The PDK used here is ASAP7 with modified .lib files: the timing, capacitance and power values were changed, while the .lef, .gds and wire RC files are unchanged. All results below are for the modified .lib, and differ from what the original PDK gives.

===== src/rtl/hid_pkg.sv =====
// hid_pkg: shared states, key constants and slot-array type for the HID report assembler
package hid_pkg;
  localparam int REPORT_BYTES = 8;
  localparam int KEY_SLOTS = 6;
  localparam logic [7:0] KEY_NONE = 8'h00;
  localparam logic [7:0] KEY_ERR_ROLLOVER = 8'h01;
  typedef enum logic [2:0] {IDLE, COLLECT, CHECK, COMMIT, DIFF_REL, DIFF_PRESS} state_t;
  typedef logic [KEY_SLOTS-1:0][7:0] slots_t;
endpackage


===== src/rtl/hid_slot_match.sv =====
// hid_slot_match: flags whether code_i appears in any of the six slots_i (combinational)
module hid_slot_match
  import hid_pkg::*;
(
  input  logic [7:0] code_i,
  input  slots_t     slots_i,
  output logic       present_o
);
  always_comb begin
    present_o = 1'b0;
    for (int i = 0; i < KEY_SLOTS; i++) present_o = present_o | (slots_i[i] == code_i);
  end
endmodule


===== src/rtl/hid_report_assembler.sv =====
// hid_report_assembler: collects boot keyboard report bytes into keycode/modifiers, rejects rollover reports, streams press/release events
module hid_report_assembler
  import hid_pkg::*;
#(
  parameter int ERR_W = 8
) (
  input  logic             Clk,
  input  logic             Reset_n,
  input  logic [7:0]       byte_data,
  input  logic             byte_valid,
  input  logic             byte_first,
  output logic             byte_ready,
  output logic [63:0]      keycode,
  output logic [7:0]       modifiers,
  output logic             report_strobe,
  output logic             evt_valid,
  output logic [7:0]       evt_code,
  output logic             evt_press,
  input  logic             evt_ready,
  output logic [ERR_W-1:0] err_count
);
  state_t state_q;
  logic [2:0] idx_q, slot_q;
  logic [7:0] stg_mod_q, mod_q, evt_code_q;
  slots_t stg_q, cur_q, prev_q, other;
  logic strobe_q, evt_valid_q, evt_press_q;
  logic [ERR_W-1:0] err_q;
  logic accept, is_rel, present, emit, step, last_slot, rollover;
  logic [7:0] probe;
  assign byte_ready = state_q == IDLE || state_q == COLLECT;
  assign accept = byte_valid && byte_ready;
  assign is_rel = state_q == DIFF_REL;
  assign probe = is_rel ? prev_q[slot_q] : cur_q[slot_q];
  assign other = is_rel ? cur_q : prev_q;
  assign emit = probe != KEY_NONE && !present;
  // Hold the slot while an event is pending; otherwise move on once nothing needs emitting here.
  assign step = evt_valid_q ? evt_ready : !emit;
  assign last_slot = slot_q == 3'(KEY_SLOTS - 1);
  hid_slot_match u_match (
    .code_i   (probe),
    .slots_i  (other),
    .present_o(present)
  );
  always_comb begin
    rollover = 1'b0;
    for (int i = 0; i < KEY_SLOTS; i++) rollover = rollover | (stg_q[i] == KEY_ERR_ROLLOVER);
  end
  always_ff @(posedge Clk or negedge Reset_n) begin
    if (!Reset_n) begin
      state_q <= IDLE;
      idx_q <= '0;
      slot_q <= '0;
      stg_mod_q <= '0;
      stg_q <= '0;
      cur_q <= '0;
      prev_q <= '0;
      mod_q <= '0;
      strobe_q <= 1'b0;
      evt_valid_q <= 1'b0;
      evt_code_q <= '0;
      evt_press_q <= 1'b0;
      err_q <= '0;
    end else begin
      strobe_q <= 1'b0;
      case (state_q)
        IDLE: if (accept && byte_first) begin
          stg_mod_q <= byte_data;
          idx_q <= 3'd1;
          state_q <= COLLECT;
        end
        COLLECT: if (accept) begin
          if (byte_first) begin
            stg_mod_q <= byte_data;
            idx_q <= 3'd1;
          end else begin
            if (idx_q >= 3'd2) stg_q[idx_q-3'd2] <= byte_data;
            idx_q <= idx_q + 3'd1;
            if (idx_q == 3'(REPORT_BYTES - 1)) state_q <= CHECK;
          end
        end
        CHECK: begin
          if (rollover && ~&err_q) err_q <= err_q + ERR_W'(1);
          state_q <= rollover ? IDLE : COMMIT;
        end
        COMMIT: begin
          cur_q <= stg_q;
          mod_q <= stg_mod_q;
          strobe_q <= 1'b1;
          slot_q <= '0;
          state_q <= DIFF_REL;
        end
        DIFF_REL, DIFF_PRESS: begin
          if (evt_valid_q && evt_ready) evt_valid_q <= 1'b0;
          if (!evt_valid_q && emit) begin
            evt_valid_q <= 1'b1;
            evt_code_q <= probe;
            evt_press_q <= !is_rel;
          end
          if (step) begin
            slot_q <= last_slot ? 3'd0 : slot_q + 3'd1;
            if (last_slot && is_rel) state_q <= DIFF_PRESS;
            if (last_slot && !is_rel) begin
              prev_q <= cur_q;
              state_q <= IDLE;
            end
          end
        end
        default: state_q <= IDLE;
      endcase
    end
  end
  assign keycode = {16'h0000, cur_q};
  assign modifiers = mod_q;
  assign report_strobe = strobe_q;
  assign evt_valid = evt_valid_q;
  assign evt_code = evt_code_q;
  assign evt_press = evt_press_q;
  assign err_count = err_q;
endmodule

===== config.mk =====
export PLATFORM = asap7
export DESIGN_NAME = hid_report_assembler
export DESIGN_NICKNAME = d
export VERILOG_FILES = /design/src/rtl/hid_pkg.sv /design/src/rtl/hid_slot_match.sv /design/src/rtl/hid_report_assembler.sv
export SDC_FILE = /design/constraint.sdc
export NUM_CORES = 1
export LEC_CHECK = 0
export BUFFER_PORTS_ARGS = -buffer_cell BUFx3_ASAP7_75t_R
export CAP_MARGIN = 20
export CORE_UTILIZATION = 40
export CORNER = TC
export CTS_BUF_LIST = BUFx16f_ASAP7_75t_R
export DETAILED_ROUTE_END_ITERATION = 16
export PLACE_DENSITY_LB_ADDON = 0.25
export RECOVER_POWER = 50
export SETUP_SLACK_MARGIN = 40.0
export SYNTH_ARGS = -nofsm -noshare
export SYNTH_HDL_FRONTEND = slang
export SYNTH_SLANG_ARGS = --single-unit
export TC_NLDM_LIB_FILES = /design/modified/asap7sc7p5t_AO_RVT_TT_nldm_211120.lib /design/modified/asap7sc7p5t_INVBUF_RVT_TT_nldm_220122.lib /design/modified/asap7sc7p5t_OA_RVT_TT_nldm_211120.lib /design/modified/asap7sc7p5t_SIMPLE_RVT_TT_nldm_211120.lib /design/modified/asap7sc7p5t_SEQ_RVT_TT_nldm_220123.lib

===== constraint.sdc =====
# times in ps, capacitances in fF
create_clock -name Clk -period 940 [get_ports Clk]
set_input_delay 0 -clock Clk [delete_from_list [all_inputs] [get_ports Clk]]
set_output_delay 0 -clock Clk [all_outputs]
set_load 5 [all_outputs]

===== asap7_excerpts/config.mk =====
# From asap7/config.mk (excerpt)
# The design's config.mk overrides what is set with ?=.
export DONT_USE_CELLS          = *x1p*_ASAP7* *xp*_ASAP7*
export DONT_USE_CELLS          += SDF* ICG*
export IO_PLACER_H             ?= M4
export IO_PLACER_V             ?= M5
export MIN_ROUTING_LAYER       ?= M2
export MIN_CLK_ROUTING_LAYER   ?= M4
export MAX_ROUTING_LAYER       ?= M7

===== asap7_excerpts/tech.lef =====
# From asap7/lef/asap7_tech_1x_201209.lef (excerpt)
LAYER M1
  TYPE ROUTING ;
  DIRECTION VERTICAL ;
  PITCH 0.036 ;
  WIDTH 0.018 ;
END M1
LAYER M2
  TYPE ROUTING ;
  DIRECTION HORIZONTAL ;
  WIDTH 0.018 ;
  PITCH 0.045 0.036 ;
END M2
LAYER M3
  TYPE ROUTING ;
  DIRECTION VERTICAL ;
  PITCH 0.036 ;
  WIDTH 0.018 ;
END M3
LAYER M4
  TYPE ROUTING ;
  DIRECTION HORIZONTAL ;
  PITCH 0.048 ;
  WIDTH 0.024 ;
END M4
LAYER M5
  TYPE ROUTING ;
  DIRECTION VERTICAL ;
  PITCH 0.048 ;
  WIDTH 0.024 ;
END M5
LAYER M6
  TYPE ROUTING ;
  DIRECTION HORIZONTAL ;
  PITCH 0.064 ;
  WIDTH 0.032 ;
END M6
LAYER M7
  TYPE ROUTING ;
  DIRECTION VERTICAL ;
  PITCH 0.064 ;
  WIDTH 0.032 ;
  TYPE ROUTING ;
  DIRECTION VERTICAL ;
END M7
# From asap7/lef/asap7sc7p5t_28_R_1x_220121a.lef (excerpt)
SITE asap7sc7p5t
  CLASS CORE ;
  SIZE 0.054 BY 0.270 ;
END asap7sc7p5t

===== asap7_excerpts/setRC.tcl =====
# From asap7/setRC.tcl (excerpt)
# kohm/um and fF/um, for estimates until the routed wires are extracted.
set_layer_rc -layer M2 -resistance 4.62311E-02 -capacitance 1.84542E-01
set_layer_rc -layer M3 -resistance 3.63251E-02 -capacitance 1.53955E-01
set_layer_rc -layer M4 -resistance 2.03083E-02 -capacitance 1.89434E-01
set_layer_rc -layer M5 -resistance 1.93005E-02 -capacitance 1.71593E-01
set_layer_rc -layer M6 -resistance 1.18619E-02 -capacitance 1.76146E-01
set_layer_rc -layer M7 -resistance 1.25311E-02 -capacitance 1.47030E-01
set_wire_rc -signal -resistance 3.23151E-02 -capacitance 1.73323E-01
set_wire_rc -clock -resistance 5.13971E-02 -capacitance 1.44549E-01

===== asap7_excerpts/modified/cells.lib =====
/* modified .lib (not the original values) */
/* Excerpt of the modified library that the flow read. Cells: for some kinds of gate, the type with
   the most instances after synthesis of the first run. Some cells of the worst setup path after
   synthesis of the first run are included. Delay tables are given for some arcs of that path, cut
   to the rows and columns near its slews and loads. Of an arc's conditions, only those that set its
   delay on the path are kept. Further tables are examples, with their first few index points only.
   All files have the units and conditions of the first. Everything else is left out. */
/* /design/modified/asap7sc7p5t_AO_RVT_TT_nldm_211120.lib (modified) */
library (asap7sc7p5t_AO_RVT_TT_nldm_211120) {
  delay_model : table_lookup;
  capacitive_load_unit (1,ff);
  leakage_power_unit : "1pW";
  time_unit : "1ps";
  voltage_unit : "1V";
  input_threshold_pct_fall : 50;
  input_threshold_pct_rise : 50;
  nom_voltage : 0.7;
  output_threshold_pct_fall : 50;
  output_threshold_pct_rise : 50;
  slew_lower_threshold_pct_fall : 10;
  slew_lower_threshold_pct_rise : 10;
  slew_upper_threshold_pct_fall : 90;
  slew_upper_threshold_pct_rise : 90;
  lu_table_template (delay_template_7x7_x1) {
    variable_1 : input_net_transition;
    variable_2 : total_output_net_capacitance;
  }
  cell (AO21x1_ASAP7_75t_R) {
    area : 0.08748;
    leakage_power () {
      value : 215.973;
    }
    pin (Y) {
      direction : output;
      function : "(A1 * A2) + (B)";
    }
    pin (A1) {
      direction : input;
      capacitance : 0.483742;
    }
    pin (A2) {
      direction : input;
      capacitance : 0.495917;
    }
    pin (B) {
      direction : input;
      capacitance : 0.496541;
    }
  }
  cell (AO22x2_ASAP7_75t_R) {
    area : 0.1458;
    pin (Y) {
      direction : output;
      function : "(A1 * A2) + (B1 * B2)";
      timing () {
        related_pin : "A1";
        timing_sense : positive_unate;
        timing_type : combinational;
        when : "(A2 * !B1 * B2)";
        cell_fall (delay_template_7x7_x1) {
          index_1 ("5, 10, 20");
          index_2 ("1.44, 2.88");
          values ( \
            "50.2179, 56.8665", \
            "52.8922, 59.5505", \
            "57.9793, 64.6482" \
          );
        }
      }
    }
    pin (A1) {
      direction : input;
      capacitance : 0.443869;
    }
    pin (A2) {
      direction : input;
      capacitance : 0.48605;
    }
    pin (B1) {
      direction : input;
      capacitance : 0.475115;
    }
    pin (B2) {
      direction : input;
      capacitance : 0.508855;
    }
  }
}
/* /design/modified/asap7sc7p5t_INVBUF_RVT_TT_nldm_220122.lib (modified) */
library (asap7sc7p5t_INVBUF_RVT_TT_nldm_211120) {
  lu_table_template (delay_template_7x7_x1) {
    variable_1 : input_net_transition;
    variable_2 : total_output_net_capacitance;
  }
  cell (BUFx2_ASAP7_75t_R) {
    area : 0.0729;
    leakage_power () {
      value : 219.646;
    }
    pin (Y) {
      direction : output;
      function : "A";
    }
    pin (A) {
      direction : input;
      capacitance : 0.603735;
    }
  }
  cell (BUFx4f_ASAP7_75t_R) {
    area : 0.11664;
    pin (Y) {
      direction : output;
      function : "A";
      timing () {
        related_pin : "A";
        timing_sense : positive_unate;
        timing_type : combinational;
        cell_rise (delay_template_7x7_x1) {
          index_1 ("20, 40");
          index_2 ("2.88, 5.76, 11.52");
          values ( \
            "23.5913, 27.2056, 33.8194", \
            "29.2097, 32.9375, 39.6354" \
          );
        }
      }
    }
    pin (A) {
      direction : input;
      capacitance : 1.13473;
    }
  }
  cell (INVx1_ASAP7_75t_R) {
    area : 0.04374;
    leakage_power () {
      value : 96.1785;
    }
    pin (Y) {
      direction : output;
      function : "!A";
    }
    pin (A) {
      direction : input;
      capacitance : 0.799707;
    }
  }
  cell (INVx2_ASAP7_75t_R) {
    area : 0.05832;
    pin (Y) {
      direction : output;
      function : "!A";
      timing () {
        related_pin : "A";
        timing_sense : negative_unate;
        timing_type : combinational;
        cell_rise (delay_template_7x7_x1) {
          index_1 ("80, 160");
          index_2 ("1.44, 2.88, 5.76");
          values ( \
            "24.6306, 33.5084, 46.8634", \
            "33.2428, 45.492, 64.2835" \
          );
        }
      }
    }
    pin (A) {
      direction : input;
      capacitance : 1.53872;
    }
  }
}
/* /design/modified/asap7sc7p5t_OA_RVT_TT_nldm_211120.lib (modified) */
library (asap7sc7p5t_OA_RVT_TT_nldm_211120) {
  lu_table_template (delay_template_7x7_x1) {
    variable_1 : input_net_transition;
    variable_2 : total_output_net_capacitance;
  }
  power_lut_template (power_template_7x7_x1) {
    variable_1 : input_transition_time;
    variable_2 : total_output_net_capacitance;
  }
  cell (OA21x2_ASAP7_75t_R) {
    area : 0.10206;
    leakage_power () {
      value : 268.511;
    }
    pin (Y) {
      direction : output;
      function : "(A1 * B) + (A2 * B)";
      timing () {
        related_pin : "A1";
        timing_sense : positive_unate;
        timing_type : combinational;
        cell_rise (delay_template_7x7_x1) {
          index_1 ("5, 10");
          index_2 ("1.44, 2.88");
          values ( \
            "30.5006, 35.8334", \
            "32.6998, 38.029" \
          );
        }
      }
      internal_power () {
        related_pin : "B";
        when : "(!A1 * A2)";
        rise_power (power_template_7x7_x1) {
          index_1 ("5, 10");
          index_2 ("1.44, 2.88");
          values ( \
            "0.168199, 0.176327", \
            "0.164614, 0.172497" \
          );
        }
      }
    }
    pin (A1) {
      direction : input;
      capacitance : 0.665621;
    }
    pin (A2) {
      direction : input;
      capacitance : 0.701869;
    }
    pin (B) {
      direction : input;
      capacitance : 0.687185;
    }
  }
}
/* /design/modified/asap7sc7p5t_SIMPLE_RVT_TT_nldm_211120.lib (modified) */
library (asap7sc7p5t_SIMPLE_RVT_TT_nldm_211120) {
  lu_table_template (delay_template_7x7_x1) {
    variable_1 : input_net_transition;
    variable_2 : total_output_net_capacitance;
  }
  power_lut_template (power_template_7x7_x1) {
    variable_1 : input_transition_time;
    variable_2 : total_output_net_capacitance;
  }
  cell (AND4x1_ASAP7_75t_R) {
    area : 0.10206;
    leakage_power () {
      value : 186.098;
    }
    pin (Y) {
      direction : output;
      function : "(A * B * C * D)";
    }
    pin (A) {
      direction : input;
      capacitance : 0.665974;
    }
    pin (B) {
      direction : input;
      capacitance : 0.618824;
    }
    pin (C) {
      direction : input;
      capacitance : 0.61522;
    }
    pin (D) {
      direction : input;
      capacitance : 0.635912;
    }
  }
  cell (AND4x2_ASAP7_75t_R) {
    area : 0.11664;
    pin (Y) {
      direction : output;
      function : "(A * B * C * D)";
      timing () {
        related_pin : "C";
        timing_sense : positive_unate;
        timing_type : combinational;
        cell_fall (delay_template_7x7_x1) {
          index_1 ("10, 20");
          index_2 ("1.44, 2.88, 5.76");
          values ( \
            "36.1061, 41.5719, 51.0357", \
            "42.9855, 48.4198, 57.9157" \
          );
        }
      }
    }
    pin (A) {
      direction : input;
      capacitance : 0.665394;
    }
    pin (B) {
      direction : input;
      capacitance : 0.617294;
    }
    pin (C) {
      direction : input;
      capacitance : 0.614525;
    }
    pin (D) {
      direction : input;
      capacitance : 0.633714;
    }
  }
  cell (NAND2x1_ASAP7_75t_R) {
    area : 0.08748;
    leakage_power () {
      value : 110.395;
    }
    pin (Y) {
      direction : output;
      function : "(!A) + (!B)";
      timing () {
        related_pin : "A";
        timing_sense : negative_unate;
        timing_type : combinational;
        cell_rise (delay_template_7x7_x1) {
          index_1 ("10, 20, 40");
          index_2 ("0.72, 1.44");
          values ( \
            "21.2828, 26.671", \
            "27.7212, 33.0079", \
            "37.5434, 44.5637" \
          );
        }
      }
      internal_power () {
        related_pin : "B";
        rise_power (power_template_7x7_x1) {
          index_1 ("5, 10");
          index_2 ("0.72, 1.44");
          values ( \
            "0.279209, 0.290316", \
            "0.268224, 0.276926" \
          );
        }
      }
    }
    pin (A) {
      direction : input;
      capacitance : 0.871361;
    }
    pin (B) {
      direction : input;
      capacitance : 0.871491;
    }
  }
  cell (NOR2x1_ASAP7_75t_R) {
    area : 0.08748;
    leakage_power () {
      value : 101.758;
    }
    pin (Y) {
      direction : output;
      function : "(!A * !B)";
      timing () {
        related_pin : "A";
        timing_sense : negative_unate;
        timing_type : combinational;
        cell_rise (delay_template_7x7_x1) {
          index_1 ("5, 10, 20");
          index_2 ("0.72, 1.44, 2.88");
          values ( \
            "12.155, 15.8294, 23.068", \
            "14.1242, 17.8276, 25.1039", \
            "17.2507, 21.3716, 28.687" \
          );
        }
      }
    }
    pin (A) {
      direction : input;
      capacitance : 1.05143;
    }
    pin (B) {
      direction : input;
      capacitance : 1.06804;
    }
  }
  cell (OR3x1_ASAP7_75t_R) {
    area : 0.08748;
    leakage_power () {
      value : 111.629;
    }
    pin (Y) {
      direction : output;
      function : "(A) + (B) + (C)";
    }
    pin (A) {
      direction : input;
      capacitance : 0.798537;
    }
    pin (B) {
      direction : input;
      capacitance : 0.746634;
    }
    pin (C) {
      direction : input;
      capacitance : 0.74702;
    }
  }
  cell (OR4x2_ASAP7_75t_R) {
    area : 0.11664;
    pin (Y) {
      direction : output;
      function : "(A) + (B) + (C) + (D)";
      timing () {
        related_pin : "D";
        timing_sense : positive_unate;
        timing_type : combinational;
        cell_fall (delay_template_7x7_x1) {
          index_1 ("5, 10, 20, 40");
          index_2 ("1.44, 2.88");
          values ( \
            "74.5045, 82.2298", \
            "76.2346, 83.9705", \
            "79.2878, 86.9992", \
            "84.8023, 92.5337" \
          );
        }
      }
    }
    pin (A) {
      direction : input;
      capacitance : 0.80224;
    }
    pin (B) {
      direction : input;
      capacitance : 0.744629;
    }
    pin (C) {
      direction : input;
      capacitance : 0.740237;
    }
    pin (D) {
      direction : input;
      capacitance : 0.763746;
    }
  }
  cell (TIEHIx1_ASAP7_75t_R) {
    area : 0.04374;
    leakage_power () {
      value : 1.70106;
    }
    pin (H) {
      direction : output;
      function : "1";
    }
  }
  cell (XNOR2x2_ASAP7_75t_R) {
    area : 0.16038;
    leakage_power () {
      value : 309.863;
    }
    pin (Y) {
      direction : output;
      function : "(A * B) + (!A * !B)";
      timing () {
        related_pin : "A";
        timing_sense : negative_unate;
        timing_type : combinational;
        when : "!B";
        cell_fall (delay_template_7x7_x1) {
          index_1 ("20, 40");
          index_2 ("1.44, 2.88, 5.76");
          values ( \
            "73.6099, 80.5159, 91.8381", \
            "82.5126, 89.4277, 100.765" \
          );
        }
      }
    }
    pin (A) {
      direction : input;
      capacitance : 0.943475;
    }
    pin (B) {
      direction : input;
      capacitance : 0.912138;
    }
  }
}
/* /design/modified/asap7sc7p5t_SEQ_RVT_TT_nldm_220123.lib (modified) */
library (asap7sc7p5t_SEQ_RVT_TT_nldm_220123) {
  lu_table_template (delay_template_7x7) {
    variable_1 : input_net_transition;
    variable_2 : total_output_net_capacitance;
  }
  power_lut_template (passive_power_template_7x1) {
    variable_1 : input_transition_time;
  }
  cell (DFFASRHQNx1_ASAP7_75t_R) {
    area : 0.37908;
    leakage_power () {
      value : 458.802;
    }
    pin (QN) {
      direction : output;
      function : "IQN";
      timing () {
        related_pin : "CLK";
        timing_sense : non_unate;
        timing_type : rising_edge;
        cell_fall (delay_template_7x7) {
          index_1 ("5, 10");
          index_2 ("2.88, 5.76");
          values ( \
            "130.399, 156.452", \
            "133.754, 159.807" \
          );
        }
      }
    }
    pin (CLK) {
      direction : input;
      capacitance : 0.430496;
      internal_power () {
        when : "(!D * !RESETN * !SETN * !QN)";
        rise_power (passive_power_template_7x1) {
          index_1 ("5, 10");
          values ( \
            "0.301726, 0.298442" \
          );
        }
      }
    }
    pin (D) {
      direction : input;
      capacitance : 0.522361;
    }
    pin (RESETN) {
      direction : input;
      capacitance : 0.688005;
    }
    pin (SETN) {
      direction : input;
      capacitance : 1.00389;
    }
    ff (IQN,IQNN) {
      clear : "!SETN";
      clocked_on : "CLK";
      next_state : "!D";
      preset : "!RESETN";
    }
  }
}

Results with the modified .lib:
* After elaboration in Yosys (flattened, before gate mapping)
Index checks and enable logic that the tools add are counted.
** Word-level totals
- Register bits :: 188
- Logic and storage cells :: 136
** Operators by class
- $lt $le $gt $ge :: 4
- Reduce and logical (&&, ||, !) cells :: 31
- Muxes and demuxes :: 32
- $add $sub $neg :: 4
- Bitwise gates (word level) :: 11
- Eq/ne operators :: 26
** Operator list (count)
- $mux 8 :: 7
- $bmux 8 s3 :: 2
- $bwmux 48 :: 1
- $eq 8x1->1 const B :: 6
- $eq 8x8->1 :: 6
- $mux 48 :: 1
- $mux 3 :: 11
- $demux 8 s3 :: 1
- $pmux 8 s2 :: 1
- $pmux 3 s5 :: 1
- $eq 3x3->1 const B :: 4
- $pmux 3 s2 :: 2
- $or 1x1->1 :: 10
- $logic_and 1x1->1 :: 9
- $add 8x1->8 const B :: 1
- $lt 3x4->1 const B :: 2
- $ne 2x2->1 const B :: 4
- $reduce_and 2->1 :: 4
- $reduce_and 4->1 :: 2
- $reduce_and 8->1 :: 1
- $reduce_bool 8->1 :: 1
- $add 3x1->3 const B :: 2
- $eq 3x2->1 const B :: 2
- $reduce_and 3->1 :: 2
- other kinds (15) :: 25

* Logic depth before layout (Yosys ltp)
Gate-level depths: netlist of the first run.
- Depth after elaboration :: 15
- Mapped depth :: 16
- Depth with buffers taken out :: 10

* Cells and area by module
A second synthesis of the first run with hierarchy kept.
** Second synthesis, totals
- Cell total of the unflattened synthesis :: 1157
- Area total of the unflattened synthesis :: 160.934 um^2
** By module, submodules not included
- hid_report_assembler :: sequential area each 71.267 um^2, area an instance 150.320 um^2, times used 1, cells an instance 1087
- hid_slot_match :: sequential area each 0.000 um^2, area an instance 10.614 um^2, times used 1, cells an instance 70

* Least setup slack after synthesis of the first run
No wires, ideal clock.
- Kind :: register to register
- From :: reg state_q[0]
- To :: reg slot_q[1]
- Data arrival time :: 807.2 ps
- Required time :: 903.7 ps
- Clock period less this slack :: 843.5 ps
- Path buffers :: 5
- Path slack :: 96.5 ps
- Stages on the path, launching flop included :: 16
- Cell sequence :: DFFASRHQNx1 INVx2 OR3x1 BUFx6f BUFx12f AND3x1 AO211x2 BUFx4f XNOR2x2 AND4x2 AO22x2 OR4x2 BUFx6f NAND2x1 AO221x1 BUFx2
** On the way
- Word-level cells in the longest chain between the ends :: 14
- Elaborated cells on any way between the ends :: 26
- Classes of those cells :: eq/ne: 10; mux: 4; bitwise: 5; reduce/logical: 7
** Ends and longest elaborated chain
- start: declaration :: RTL line hid_report_assembler.sv:22 : state_t state_q;
- start signal: assignment :: RTL line hid_report_assembler.sv:83 : state_q <= rollover ? IDLE : COMMIT;
- $eq 3x3->1 :: RTL line hid_report_assembler.sv:32, hid_report_assembler.sv:65
- $mux 48 / $mux 8 (equally long branches) :: RTL line hid_report_assembler.sv:34, hid_report_assembler.sv:33
- $eq 8x8->1 :: RTL line hid_slot_match.sv:11 : for (int i = 0; i < KEY_SLOTS; i++) present_o = present_o | (slots_i[i] == code_i);
- $or 1x1->1 (5 in a row) :: RTL line hid_slot_match.sv:11
- $logic_not 1->1 :: RTL line hid_report_assembler.sv:35 : assign emit = probe != KEY_NONE && !present;
- $logic_and 1x1->1 :: RTL line hid_report_assembler.sv:35
- $logic_not 1->1 :: RTL line hid_report_assembler.sv:37 : assign step = evt_valid_q ? evt_ready : !emit;
- $mux 1 :: RTL line hid_report_assembler.sv:37
- $ne 2x2->1 (no source line)
- $reduce_and 2->1 (no source line)
- end signal: assignment :: RTL line hid_report_assembler.sv:100 : slot_q <= last_slot ? 3'd0 : slot_q + 3'd1;
- end: declaration :: RTL line hid_report_assembler.sv:23 : logic [2:0] idx_q, slot_q;
Parallel ways exist; a longest one is shown, timed or not.
A chain may end at the register's enable or synchronous reset.

* Worst setup path in the final report of the first run
- From :: reg slot_q[1]
- To :: reg prev_q[21] in the netlist's numbering
** On the way
- Word-level cells in the longest chain between the ends :: 14
- Elaborated cells on any way between the ends :: 24
- Classes of those cells :: eq/ne: 7; mux: 6; bitwise: 5; reduce/logical: 6
** Ends and longest elaborated chain
- $bmux 8 s3 :: RTL line hid_report_assembler.sv:33 : assign probe = is_rel ? prev_q[slot_q] : cur_q[slot_q];
- $mux 8 (not written as such) :: RTL line hid_report_assembler.sv:33
- $mux 8 :: RTL line hid_report_assembler.sv:33
- $eq 8x8->1 :: RTL line hid_slot_match.sv:11
- $or 1x1->1 (5 in a row) :: RTL line hid_slot_match.sv:11
- $logic_not 1->1 :: RTL line hid_report_assembler.sv:35
- $logic_and 1x1->1 :: RTL line hid_report_assembler.sv:35
- $logic_not 1->1 :: RTL line hid_report_assembler.sv:37
- $mux 1 :: RTL line hid_report_assembler.sv:37
- $reduce_and 3->1 (no source line) (*)
- end signal: assignment :: RTL line hid_report_assembler.sv:103 : prev_q <= cur_q;
- end: declaration :: RTL line hid_report_assembler.sv:25 : slots_t stg_q, cur_q, prev_q, other;
Mark *: on every way between the ends. The rest lies on a longest branch, timed or not. The select of a mux whose other input is x is not followed.

* Use of the excerpt's cells after synthesis of the first run
** Cells by type
- DFFASRHQNx1 :: count 188, area 71.267 um^2
- NAND2x1 :: count 164, area 14.347 um^2
- OA21x2 :: count 135, area 13.778 um^2
- INVx1 :: count 116, area 5.074 um^2
- BUFx2 :: count 75, area 5.468 um^2
- AND4x1 :: count 64, area 6.532 um^2
- AO21x1 :: count 58, area 5.074 um^2
- XNOR2x2 :: count 31, area 4.972 um^2
- OR3x1 :: count 29, area 2.537 um^2
- NOR2x1 :: count 28, area 2.449 um^2
- BUFx4f :: count 6, area 0.700 um^2
- AND4x2 :: count 5, area 0.583 um^2
- INVx2 :: count 2, area 0.117 um^2
- AO22x2 :: count 1, area 0.146 um^2
- OR4x2 :: count 1, area 0.117 um^2
- TIEHIx1 :: count 1, area 0.044 um^2
- types not in the excerpt (26) :: count 260, area 31.945 um^2
- total :: count 1164, area 165.148 um^2

* Slew, load and delay along the worst setup path after synthesis of the first run
No wires, ideal clock.
** Start of the path
- Kind :: register to register
- Clock arrival at the launching flip-flop :: 0.0 ps
** Arc by arc
- DFFASRHQNx1 :: arc CLK->QN, edge in and out rise->fall, slew at the input 0.0 ps, load 5.27 fF, arc delay 148.6 ps, output arrival 148.6 ps
- INVx2 :: arc A->Y, edge in and out fall->rise, slew at the input 103.4 ps, load 4.05 fF, arc delay 43.1 ps, output arrival 191.7 ps
- OR3x1 :: arc B->Y, edge in and out rise->rise, slew at the input 50.7 ps, load 1.36 fF, arc delay 44.3 ps, output arrival 236.0 ps
- BUFx6f :: arc A->Y, edge in and out rise->rise, slew at the input 26.1 ps, load 10.74 fF, arc delay 30.1 ps, output arrival 266.1 ps
- BUFx12f :: arc A->Y, edge in and out rise->rise, slew at the input 22.3 ps, load 6.97 fF, arc delay 23.4 ps, output arrival 289.5 ps
- AND3x1 :: arc B->Y, edge in and out rise->rise, slew at the input 11.7 ps, load 0.70 fF, arc delay 44.9 ps, output arrival 334.4 ps
- AO211x2 :: arc B->Y, edge in and out rise->rise, slew at the input 24.2 ps, load 1.13 fF, arc delay 53.9 ps, output arrival 388.3 ps
- BUFx4f :: arc A->Y, edge in and out rise->rise, slew at the input 22.7 ps, load 7.35 fF, arc delay 29.8 ps, output arrival 418.1 ps
- XNOR2x2 :: arc A->Y, edge in and out rise->fall, slew at the input 22.3 ps, load 0.60 fF, arc delay 70.6 ps, output arrival 488.7 ps
- AND4x2 :: arc C->Y, edge in and out fall->fall, slew at the input 17.5 ps, load 1.36 fF, arc delay 41.0 ps, output arrival 529.7 ps
- AO22x2 :: arc A1->Y, edge in and out fall->fall, slew at the input 16.6 ps, load 0.76 fF, arc delay 53.1 ps, output arrival 582.8 ps
- OR4x2 :: arc D->Y, edge in and out fall->fall, slew at the input 17.8 ps, load 1.97 fF, arc delay 81.4 ps, output arrival 664.2 ps
- BUFx6f :: arc A->Y, edge in and out fall->fall, slew at the input 31.4 ps, load 11.20 fF, arc delay 33.7 ps, output arrival 697.9 ps
- NAND2x1 :: arc A->Y, edge in and out fall->rise, slew at the input 19.7 ps, load 0.91 fF, arc delay 28.9 ps, output arrival 726.7 ps
- AO221x1 :: arc B2->Y, edge in and out rise->rise, slew at the input 44.4 ps, load 0.60 fF, arc delay 57.1 ps, output arrival 783.8 ps
- BUFx2 :: arc A->Y, edge in and out rise->rise, slew at the input 24.3 ps, load 0.52 fF, arc delay 23.4 ps, output arrival 807.2 ps
** End of the path
- Data arrival time :: 807.2 ps
- Required time :: 903.7 ps
- Path slack :: 96.5 ps

Results with the modified .lib:
==> summary.txt, run 1 <==
Status
  • Run status: finished with violations
  • Violated checks: slew limit

Floorplan
  • Die height: roughly 22 um
  • Die span in x: around 22 um
  • Die area: about 500 sq um
  • Core Region: 404.6 sq um
  • Initial core utilization: between 40% and 50%
  • Cell row count: 74
  • I/O pins: approximately 110

Clock tree
  • CTS Sinks: around 190
  • TritonCTS buffer count: 17
  • CTS tree: built
  • Clock Tree Buf Depth: 2
  • Worst-Skew Late Latency: 73 ps
  • H-tree lvl count: 4
  • Root Driver: BUFx16f
  • Clk pin slew, worst setup/hold paths: around 15 ps

Synthesis
  • Most frequent cell after synthesis: DFFASRHQNx1
  • Synth cell types: 42
  • Mapped Area: 165.1 sq um
  • Syn Inst Count: 1164
  • Top FF cell, synth: DFFASRHQNx1
  • Mean Syn Cell Area: ~0.14 sq um
  • Asr flop ratio synth: between 90% and 100%
  • Ys Warns: 1
  • Synth top area share: between 40% and 50%
  • Synth area leader: DFFASRHQNx1
  • Synthesized flop and latch total: 188
  • Largest cells by area after synthesis: DFFASRHQNx1 43%, NAND2x1 8.7%, OA21x2 8.3%
  • Register area share after synthesis: a little over two fifths
  • Synth top cells by count: 188 x DFFASRHQNx1, 164 x NAND2x1, 135 x OA21x2

Timing
  • Final hold violation count: 0
  • Worst Slack Setup Final: about 45 ps
  • Fin crit period: approximately 900 ps
  • Fin crit share: 95.22%
  • Hold WS: about 7.3 ps
  • Slew headroom: -58.39%
  • Achievable frequency: between 1 and 1.5 GHz
  • Setup violators final: 0
  • Tightest Pin Transition: between 500 and 600 ps
  • Setup TNS Final: 0 ps
  • RSZ-0062 raised after global routing: yes
  • Fin Clk Skew: 7.205 ps
  • Final Slew Violations: 190

Drt
  • First-pass detailed-route iteration total: 3
  • Final WL: around 4500 um
  • Vias: around 12000
  • Drt initial violations: 270
  • Routed Antenna Nets: 0
  • DR DRC count: 0
  • Wire length per cell: 2.701 um
  • Vias/cell: ~7.4

Worst setup path
  • Ordered list of cells on the worst path: BUFx3, BUFx12, NAND2x1, OA211x2, OR3x1, AO211x2, XNOR2x2, AND4x1, AO22x1, OR4x2, BUFx6f, BUFx6f, AND4x1, AOI21x1
  • Critical path peak fanout: 34
  • Worst Path Required: approximately 960 ps
  • CP max stage cell: DFFASRHQNx1
  • Critical path type: reg -> reg
  • Delay-heaviest family, CP: simple AND/OR/NAND/NOR gates
  • Startpoint Class: register
  • Critical path arrival: 918 ps
  • Max incr delay on CP: around 110 ps
  • CP Capture Type: register
  • CP Buf/Inv Count: 4
  • Setup slack, reg-to-reg: between 40 and 50 ps

Cells and area
  • Design Area, Final: 195.8 sq um
  • Antenna cell count: 0
  • Fillers: about 2100
  • Share of layout cells above drive strength 1: between 30% and 40%
  • FF+latch area: between 70 and 80 sq um
  • Area of the multi-input gates: ~80 sq um
  • Fin nets: 1500
  • Area grow syn2layout: 18.55%

Global routing
  • First-pass GRT wire length: approximately 6200 um
  • Largest net degree at the start of global routing: around 100
  • Grt ovf: 0
  • Total Routing Usage GR: about a tenth
  • Vias in the first global route: around 10000

Power and ir drop
  • Pwr dens: ~11000 mW/mm^2
  • VDD IR max: about 4.1 mV
  • Pleak: 251.4 nW

Placed design
  • Placed Area: about 180 sq um
  • Setup WS pre-CTS: 11.49 ps
  • Hpwl dp: approximately 3000 um
  • I/O Buffers: just under 90
  • RD Place Congestion: 0.5831

Hold path
  • Class of the tightest hold or removal check: in -> reg

Run
  • Max Cap Viol: 0
==> flip-flops by register name (all words and copies together) (netlist names) <==
signal / cells
evt_valid: 1
prev_q: 48
err_count: 8
idx_q: 3
stg_q: 48
evt_code: 8
evt_press: 1
slot_q: 3
report_strobe: 1
modifiers: 8
stg_mod_q: 8
state_q: 3
keycode: 48
==> where the power goes <==
group          internal (mW)  switching, mW  total [mW]
logic                  0.748          0.533        1.28
registers              0.387         0.0828       0.469
clock network          0.245          0.105       0.350
total                   1.38          0.721        2.10
==> metal layers <==
layer | GRT usage, % | vias up | routed length, um
M7 | 0 | - | 0
M6 | 0 | 0 | 0
M5 | 1.868 | 0 | 73
M4 | 2.070 | 80 | 411
M3 | 20.50 | 837 | 2276
M2 | 24.67 | 7019 | 1689
M1 | - | 4338 | -
==> cell usage in the layout, fill, tap and decap left out, types with 5 or more instances in the layout <==
master	count
NAND2x2	9
OA31x2	9
BUFx3	110
BUFx16f	19
INVx4	7
DFFASRHQNx1	188
OA21x2	135
OA211x2	36
AO211x2	8
BUFx6f	9
AO21x1	58
INVx1	116
INVx2	5
BUFx10	5
AND5x1	8
NAND2x1	155
OR3x1	27
BUFx2	70
AND2x2	40
OR4x1	8
AOI21x1	52
AND3x1	23
XOR2x2	20
AND4x2	5
AND4x1	64
OR5x1	6
TIEHIx1	188
NOR2x1	28
BUFx4	5
XNOR2x2	31
TIELOx1	16
==> worst min-delay path, cell delays in order <==
cell	delay (ps)
BUFx3	19
AND5x1	49
OA21x2	38
==> path summary, 6_finish.rpt <==
check / to / depth (start not counted) / start
setup / recovery: prev_q[21] / 14 / slot_q[1]
setup reg to reg: prev_q[21] / 14 / slot_q[1]
min in group asynchronous: prev_q[38] / 6 / Reset_n
hold / removal: idx_q[1] / 3 / byte_valid
hold reg to reg: err_count[7] / 1 / err_count[7]
max in group asynchronous: stg_q[26] / 6 / Reset_n
==> cell type report <==
type / instances / area share (%)
multi-input combinational: 748 / 40.69
sequential: 188 / 36.40
timing repair buffer: 208 / 9.748
tie: 204 / 4.558
clock buffer: 19 / 3.113
inverter: 120 / 2.778
tap: 148 / 2.204
clock inverter: 13 / 0.5064
==> stage by stage <==
step                      std cells  power (mW)  util [%]
after CTS                      1614       1.988     47.37
after detailed placement       1536       1.600     44.67
after global routing           1648       2.147     48.39
after floorplan                1366       1.481         -
after global placement         1536       1.595     44.67
final                          1648       2.101     48.39
==> repair_timing <==
item                                    CTS  global route
setup buffers                            15            21
cloned                                    0            13
hold buffers                             31             0
pin swaps                                 8            27
endpoints found under the setup margin   50            59
endpoints found under the hold margin   158             0
==> kinds of logic after synthesis <==
logic type,Yosys count,synth area share (%)
simple gates,381,21.28
compound gates,310,20.99
buf+inv,228,9.155
flops,188,43.15
xor+xnor,55,5.377
other cells,2,0.05297
Note: power is estimated with default switching activity, not from simulation.
==> run 2, diff against run 1 <==
Settings changed: BUFFER_PORTS_ARGS -buffer_cell BUFx3_ASAP7_75t_R to default, DONT_BUFFER_PORTS from default to 1.
Results with the modified .lib:
==> summary.txt, run 2 (synthesis results as in run 1) <==
Status
  • Run status: finished with violations
  • Violated checks: slew limit

Clock tree
  • Clk pin slew, worst setup/hold paths: 15 ps (about the same)
  • Root Driver: BUFx16f
  • Worst-Skew Late Latency: 89 ps (+16 ps)
  • H-tree lvl count: 4 (unchanged)
  • CTS tree: built
  • CTS Sinks: 188 (unchanged)
  • Clock Tree Buf Depth: 2 (unchanged)
  • TritonCTS buffer count: 17 (unchanged)

Drt
  • DR DRC count: 0 (unchanged)
  • Routed Antenna Nets: 0 (unchanged)
  • Vias/cell: 7.393 (-0.74%)
  • Drt initial violations: 268 (-0.74%)
  • First-pass detailed-route iteration total: 4 (+1)
  • Vias: 12100 (-1.5%)
  • Wire length per cell: 2.724 um (+0.85%)
  • Final WL: 4456 um (+0.11%)

Floorplan
  • Die span in x: 22.32 um (unchanged)
  • Initial core utilization: 40.82% (unchanged)
  • I/O pins: 105 (unchanged)
  • Cell row count: 74 (unchanged)
  • Die area: 498.1 sq um (unchanged)
  • Die height: 22.32 um (unchanged)
  • Core Region: 404.6 sq um (unchanged)

Timing
  • RSZ-0062 raised after global routing: yes
  • Achievable frequency: 1.103 GHz (-1.3%)
  • Slew headroom: -23.46% (+35 points)
  • Fin Clk Skew: 26.29 ps (+19.08 ps)
  • Final hold violation count: 0 (unchanged)
  • Fin crit period: 906.8 ps (+11.72 ps)
  • Fin crit share: 96.47% (+1.2 points)
  • Setup TNS Final: 0 ps (unchanged)
  • Setup violators final: 0 (unchanged)
  • Final Slew Violations: 86 (-55%)
  • Tightest Pin Transition: 395.1 ps (-111.8 ps)

Power and ir drop
  • Reg power frac: 22.4% (about the same)
  • VDD IR max: 4.525 mV (+9.3%)
  • Comb pwr share: 61.9% (+0.9 points)
  • Clock power share: 15.8% (-0.9 points)
  • Pleak: 250.6 nW (-0.32%)
  • Pwr dens: 10730 mW/mm^2 (about the same)
  • Switching component of the power: 0.7115 mW (-1.3%)
  • Switching Share: 33.99% (-0.33 points)
  • Pint: 1.381 mW (+0.13%)

Worst setup path
  • Worst Path Required: 957 ps (-6 ps)
  • Critical path peak fanout: 51 (+50%)
  • Worst r2r src: slot_q[0]
  • CP most frequent cell: BUFx12f
  • Critical path arrival: 924 ps (+6 ps)
  • CP Capture Type: register
  • Delay-heaviest family, CP: simple AND/OR/NAND/NOR gates
  • Max incr delay on CP: 109 ps (about the same)
  • Critical path type: reg -> reg
  • CP max stage cell: DFFASRHQNx1
  • CP Buf/Inv Count: 4 (unchanged)
  • CP startpoint: slot_q[0]
  • Startpoint Class: register
  • Ordered list of cells on the worst path: BUFx3, BUFx12f, OA211x2, OR3x1, AO211x2, XOR2x2, AND4x1, AOI22x1, AND4x2, OR3x2, BUFx6f, BUFx12f, AOI21x1

Cells and area
  • Share of layout cells above drive strength 1: 35.48% (-1.2 points)
  • Post-Route Utilization: 48.20% (-0.19 points)
  • Area grow syn2layout: 18.09%
  • Fin nets: 1488 (-0.80%)
  • Antenna cell count: 0 (unchanged)
  • Final non-filler cell total: 1636 (-0.73%)
  • Commonest non-fill, non-tap cells in the layout: 188 x DFFASRHQNx1, 188 x TIEHIx1, 159 x NAND2x1

Placed design
  • Dpl cells: 1475 (-4.0%)
  • Hpwl dp: 3008 um (-0.91%)
  • I/O Buffers: 0 (-100%)
  • RD Place Congestion: 0.5918 (+1.5%)

Global routing
  • Vias in the first global route: 9902 (-2.0%)
  • Grt ovf: 0 (unchanged)
  • Total Routing Usage GR: 10.14% (+0.073 points)
  • First-pass GRT wire length: 6143 um (-1.4%)
  • Largest net degree at the start of global routing: 189 (+87%)

Hold path
  • Class of the tightest hold or removal check: in -> reg
  • Hold wc startpoint: byte_data[3]

Run
  • Max Cap Viol: 0 (unchanged)
-- run 2: layout make-up --
type                       count  area, sq um
clock inverter                14       0.8165
tie                          204        8.923
sequential                   188        71.27
fill                        2056        209.6
timing repair buffer         198        19.49
inverter                     120        5.424
tap                          148        4.316
multi-input combinational    746        79.01
clock buffer                  18        5.774
-- run 2: metal layers --
layer | vias up | part of all wire (%) | global-route usage [%] | routed length [um]
M4 | 105 | 10 | 3.159 | 452
M2 | 6886 | 36 | 22.81 | 1600
M1 | 4311 | - | - | -
M6 | 0 | 0 | 0 | 0
M5 | 0 | 2.7 | 2.493 | 121
M3 | 793 | 51 | 21.03 | 2281
M7 | - | 0 | 0 | 0
-- run 2: path summary, 6_finish.rpt --
path	end	slack, ps	cells past startpoint
hold / removal	stg_mod_q[3]	4	4
hold reg to reg	prev_q[17]	119	1
max in group asynchronous	stg_q[28]	460	9
setup reg to reg	prev_q[16]	33	13
setup / recovery	prev_q[16]	33	13
min in group asynchronous	evt_code[7]	20	7
-- run 2: what timing repair did --
action | CTS | global route
setup buffers | 15 | 36
setup endpoints to repair | 55 | 53
pin swaps | 8 | 48
hold buffers | 50 | 10
cloned | 1 | 15
hold endpoints to repair | 251 | 63
-- run 2: power groups by stage --
stage,Sequential [mW],Clock [mW],Combinational [mW]
6_report,0.468,0.330,1.29
5_1_grt,0.473,0.341,1.33
4_1_cts,0.468,0.331,1.14
3_5_place_dp,0.473,0,1.08
3_3_place_gp,0.473,0,1.07
2_1_floorplan,0.462,0,1.02
-- run 2: metrics by stage --
stage / setup WS [ps] / instance area (sq um) / total power [mW] / hold slack, ps
detailed placement: 14.09 / 175.4 / 1.551 / -33.71
global route: 24.52 / 195.0 / 2.143 / 0.6443
floorplan: 96.52 / 174.0 / 1.481 / -41.06
CTS: 44.92 / 187.4 / 1.939 / 0.2567
global placement: 20.38 / 175.4 / 1.548 / -34.09
finish: 33.19 / 195.0 / 2.093 / 3.828
-- run 2: worst reg2reg max path: stages (launching register included) --
cell and delay, ps:
DFFASRHQNx1 109, BUFx3 35, BUFx12f 25, OA211x2 116, OR3x1 61, AO211x2 78
XOR2x2 88, AND4x1 70, AOI22x1 37, AND4x2 57, OR3x2 70, BUFx6f 35
BUFx12f 31, AOI21x1 26
==> run 3, diff against run 2 <==
Settings changed: HOLD_SLACK_MARGIN from default to 10.0, PLACE_DENSITY from default to 0.62, PLACE_DENSITY_LB_ADDON 0.25 to default.
Results with the modified .lib:
==> summary.txt, run 3 (synthesis results as in run 1) <==
Cells and area
  • Fillers: 2054 (-0.097%)
  • FF+latch area: 71.27 sq um (unchanged)
  • Commonest non-fill, non-tap cells in the layout: 188 x DFFASRHQNx1, 188 x TIEHIx1, 155 x NAND2x1
  • Area of the multi-input gates: 79.52 sq um (+0.65%)
  • Antenna cell count: 0 (unchanged)
  • Fin nets: 1473 (-1.0%)
  • Area grow syn2layout: 17.25%
  • Share of layout cells above drive strength 1: 35.37% (-0.11 points)

Drt
  • Vias: 12200 (+0.89%)
  • Routed Antenna Nets: 0 (unchanged)
  • Drt initial violations: 262 (-2.2%)
  • DR DRC count: 0 (unchanged)
  • Final WL: 4442 um (-0.31%)
  • Vias/cell: 7.528 (+1.8%)
  • Wire length per cell: 2.740 um (+0.61%)
  • First-pass detailed-route iteration total: 4 (unchanged)

Hold path
  • Hold wc startpoint: byte_first
  • Hold Path End: state_q[2]
  • Class of the tightest hold or removal check: in -> reg
  • Worst hold stages: 3 (-1)

Clock tree
  • CTS tree: built
  • Worst-Skew Late Latency: 78 ps (-11 ps)
  • TritonCTS buffer count: 17 (unchanged)
  • CTS Sinks: 188 (unchanged)
  • Root Driver: BUFx16f
  • Clk pin slew, worst setup/hold paths: 15 ps (about the same)
  • H-tree lvl count: 4 (unchanged)
  • Clock Tree Buf Depth: 2 (unchanged)

Power and ir drop
  • Pint: 1.386 mW (+0.34%)
  • Switching component of the power: 0.7173 mW (+0.81%)
  • Pleak: 245.3 nW (-2.1%)
  • Clock power share: 17.0% (+1.2 points)
  • Pwr dens: 10860 mW/mm^2 (+1.2%)
  • Total power draw: 2.104 mW (+0.50%)
  • VDD IR max: 3.878 mV (-14%)
  • Reg power frac: 22.5% (about the same)
  • Switching Share: 34.10% (+0.10 points)
  • Comb pwr share: 60.5% (-1.4 points)

Run
  • Max Cap Viol: 1 (+1)

Floorplan
  • Die span in x: 22.32 um (unchanged)
  • Die area: 498.1 sq um (unchanged)
  • Die height: 22.32 um (unchanged)
  • Core Region: 404.6 sq um (unchanged)
  • Cell row count: 74 (unchanged)
  • I/O pins: 105 (unchanged)
  • Initial core utilization: 40.82% (unchanged)

Placed design
  • I/O Buffers: 0 (unchanged)
  • Hpwl dp: 3030 um (+0.72%)
  • RD Place Congestion: 0.5898 (-0.34%)

Timing
  • Fin Clk Skew: 13.27 ps (-13.02 ps)
  • Final Slew Violations: 189 (+120%)
  • Slew headroom: -186.5% (-160 points)
  • Setup violators final: 0 (unchanged)
  • Setup TNS Final: 0 ps (unchanged)
  • Fin crit period: 891.5 ps (-15.33 ps)
  • Tightest Pin Transition: 916.9 ps (+521.8 ps)
  • Fin crit share: 94.84% (-1.6 points)
  • RSZ-0062 raised after global routing: no
  • Achievable frequency: 1.122 GHz (+1.7%)
  • Final hold violation count: 0 (unchanged)

Worst setup path
  • Critical path arrival: 910 ps (-14 ps)
  • CP Capture Type: register
  • FF-to-FF path depth: 14 (+1)
  • Worst r2r src: state_q[0]
  • Critical path peak fanout: 18 (-65%)
  • Startpoint Class: register
  • Reg2reg end: prev_q[0]
  • Worst Path Required: 959 ps (about the same)
  • Setup slack, reg-to-reg: 49 ps (+15 ps)
  • Critical path type: reg -> reg

Global routing
  • Largest net degree at the start of global routing: 189 (unchanged)
  • First-pass GRT wire length: 6185 um (+0.68%)
  • Grt ovf: 0 (unchanged)
  • Vias in the first global route: 10160 (+2.6%)
  • Total Routing Usage GR: 10.10% (-0.040 points)

Status
  • Run status: finished with violations
  • Violated checks: capacitance limit, slew limit
[run 3: changes by cell type in the layout (fill, tap and decap cells not counted), moves of 2 or more]
cell	change
INVx2	+2
NAND2x2	+4
INVx3	-4
NAND2x1	-4
BUFx12f	-5
BUFx3	-6
INVx5	+2
BUFx6f	-4
BUFx10	+3
INVx1	-2
[run 3: cell type report]
type,instances,area share [%]
clock inverter,12,0.3991
tap,148,2.229
tie,204,4.608
timing repair buffer,182,8.787
inverter,120,2.793
clock buffer,20,3.313
sequential,188,36.80
multi-input combinational,747,41.07
[run 3: worst max path at each step]
| stage | from | cells after the start | slack (ps) | endpoint |
|---|---|---|---|---|
| 6_report | state_q[0] | 14 | 49 | prev_q[0] |
| 3_3_place_gp | slot_q[0] | 11 | 36 | prev_q[22] |
| 5_1_grt | state_q[2] | 15 | 38 | slot_q[1] |
| 4_1_cts | state_q[0] | 12 | 43 | prev_q[12] |
| 3_5_place_dp | state_q[2] | 13 | 33 | prev_q[39] |
| 2_1_floorplan | state_q[0] | 15 | 97 | slot_q[1] |
[run 3: critical path, stage by stage, from the launching register on]
cell	delay [ps]
DFFASRHQNx1	143
AND3x4	96
BUFx12f	32
OR3x1	60
AO211x2	71
BUFx3	34
BUFx3	25
XNOR2x1	48
OR4x1	76
OA31x2	44
AND4x2	45
OR3x2	65
BUFx6f	30
BUFx6f	31
AOI21x1	28
[run 3: what timing repair did]
action	in CTS	in global routing
endpoints found under the hold margin	251	0
hold buffers	64	0
cloned	0	13
pin swaps	3	39
setup endpoints to repair	48	61
setup buffers	12	25
[run 3: stage by stage]
stage | util (%) | cells | setup slack, ps | instance area [sq um] | hold slack (ps)
floorplan | - | 1366 | 96.52 | 174.0 | -41.06
global placement | 43.32 | 1475 | 36.31 | 175.3 | -34.67
detailed placement | 43.32 | 1475 | 32.53 | 175.3 | -35.03
CTS | 46.59 | 1583 | 43.26 | 188.5 | 11.28
global route | 47.86 | 1621 | 38.01 | 193.6 | 16.60
finish | 47.86 | 1621 | 48.52 | 193.6 | 15.40
[run 3: power groups by stage]
stage                     logic [mW]  clock network, mW  registers [mW]
after floorplan                 1.02                  0           0.462
after global placement          1.07                  0           0.474
after detailed placement        1.07                  0           0.474
after CTS                       1.14              0.360           0.469
after global routing            1.31              0.367           0.477
final                           1.27              0.358           0.472
[run 3: metal layers]
layer,track usage (%),routed length (um)
M7,0,0
M6,0,7
M5,2.413,115
M4,2.997,473
M3,20.72,2218
M2,23.19,1628
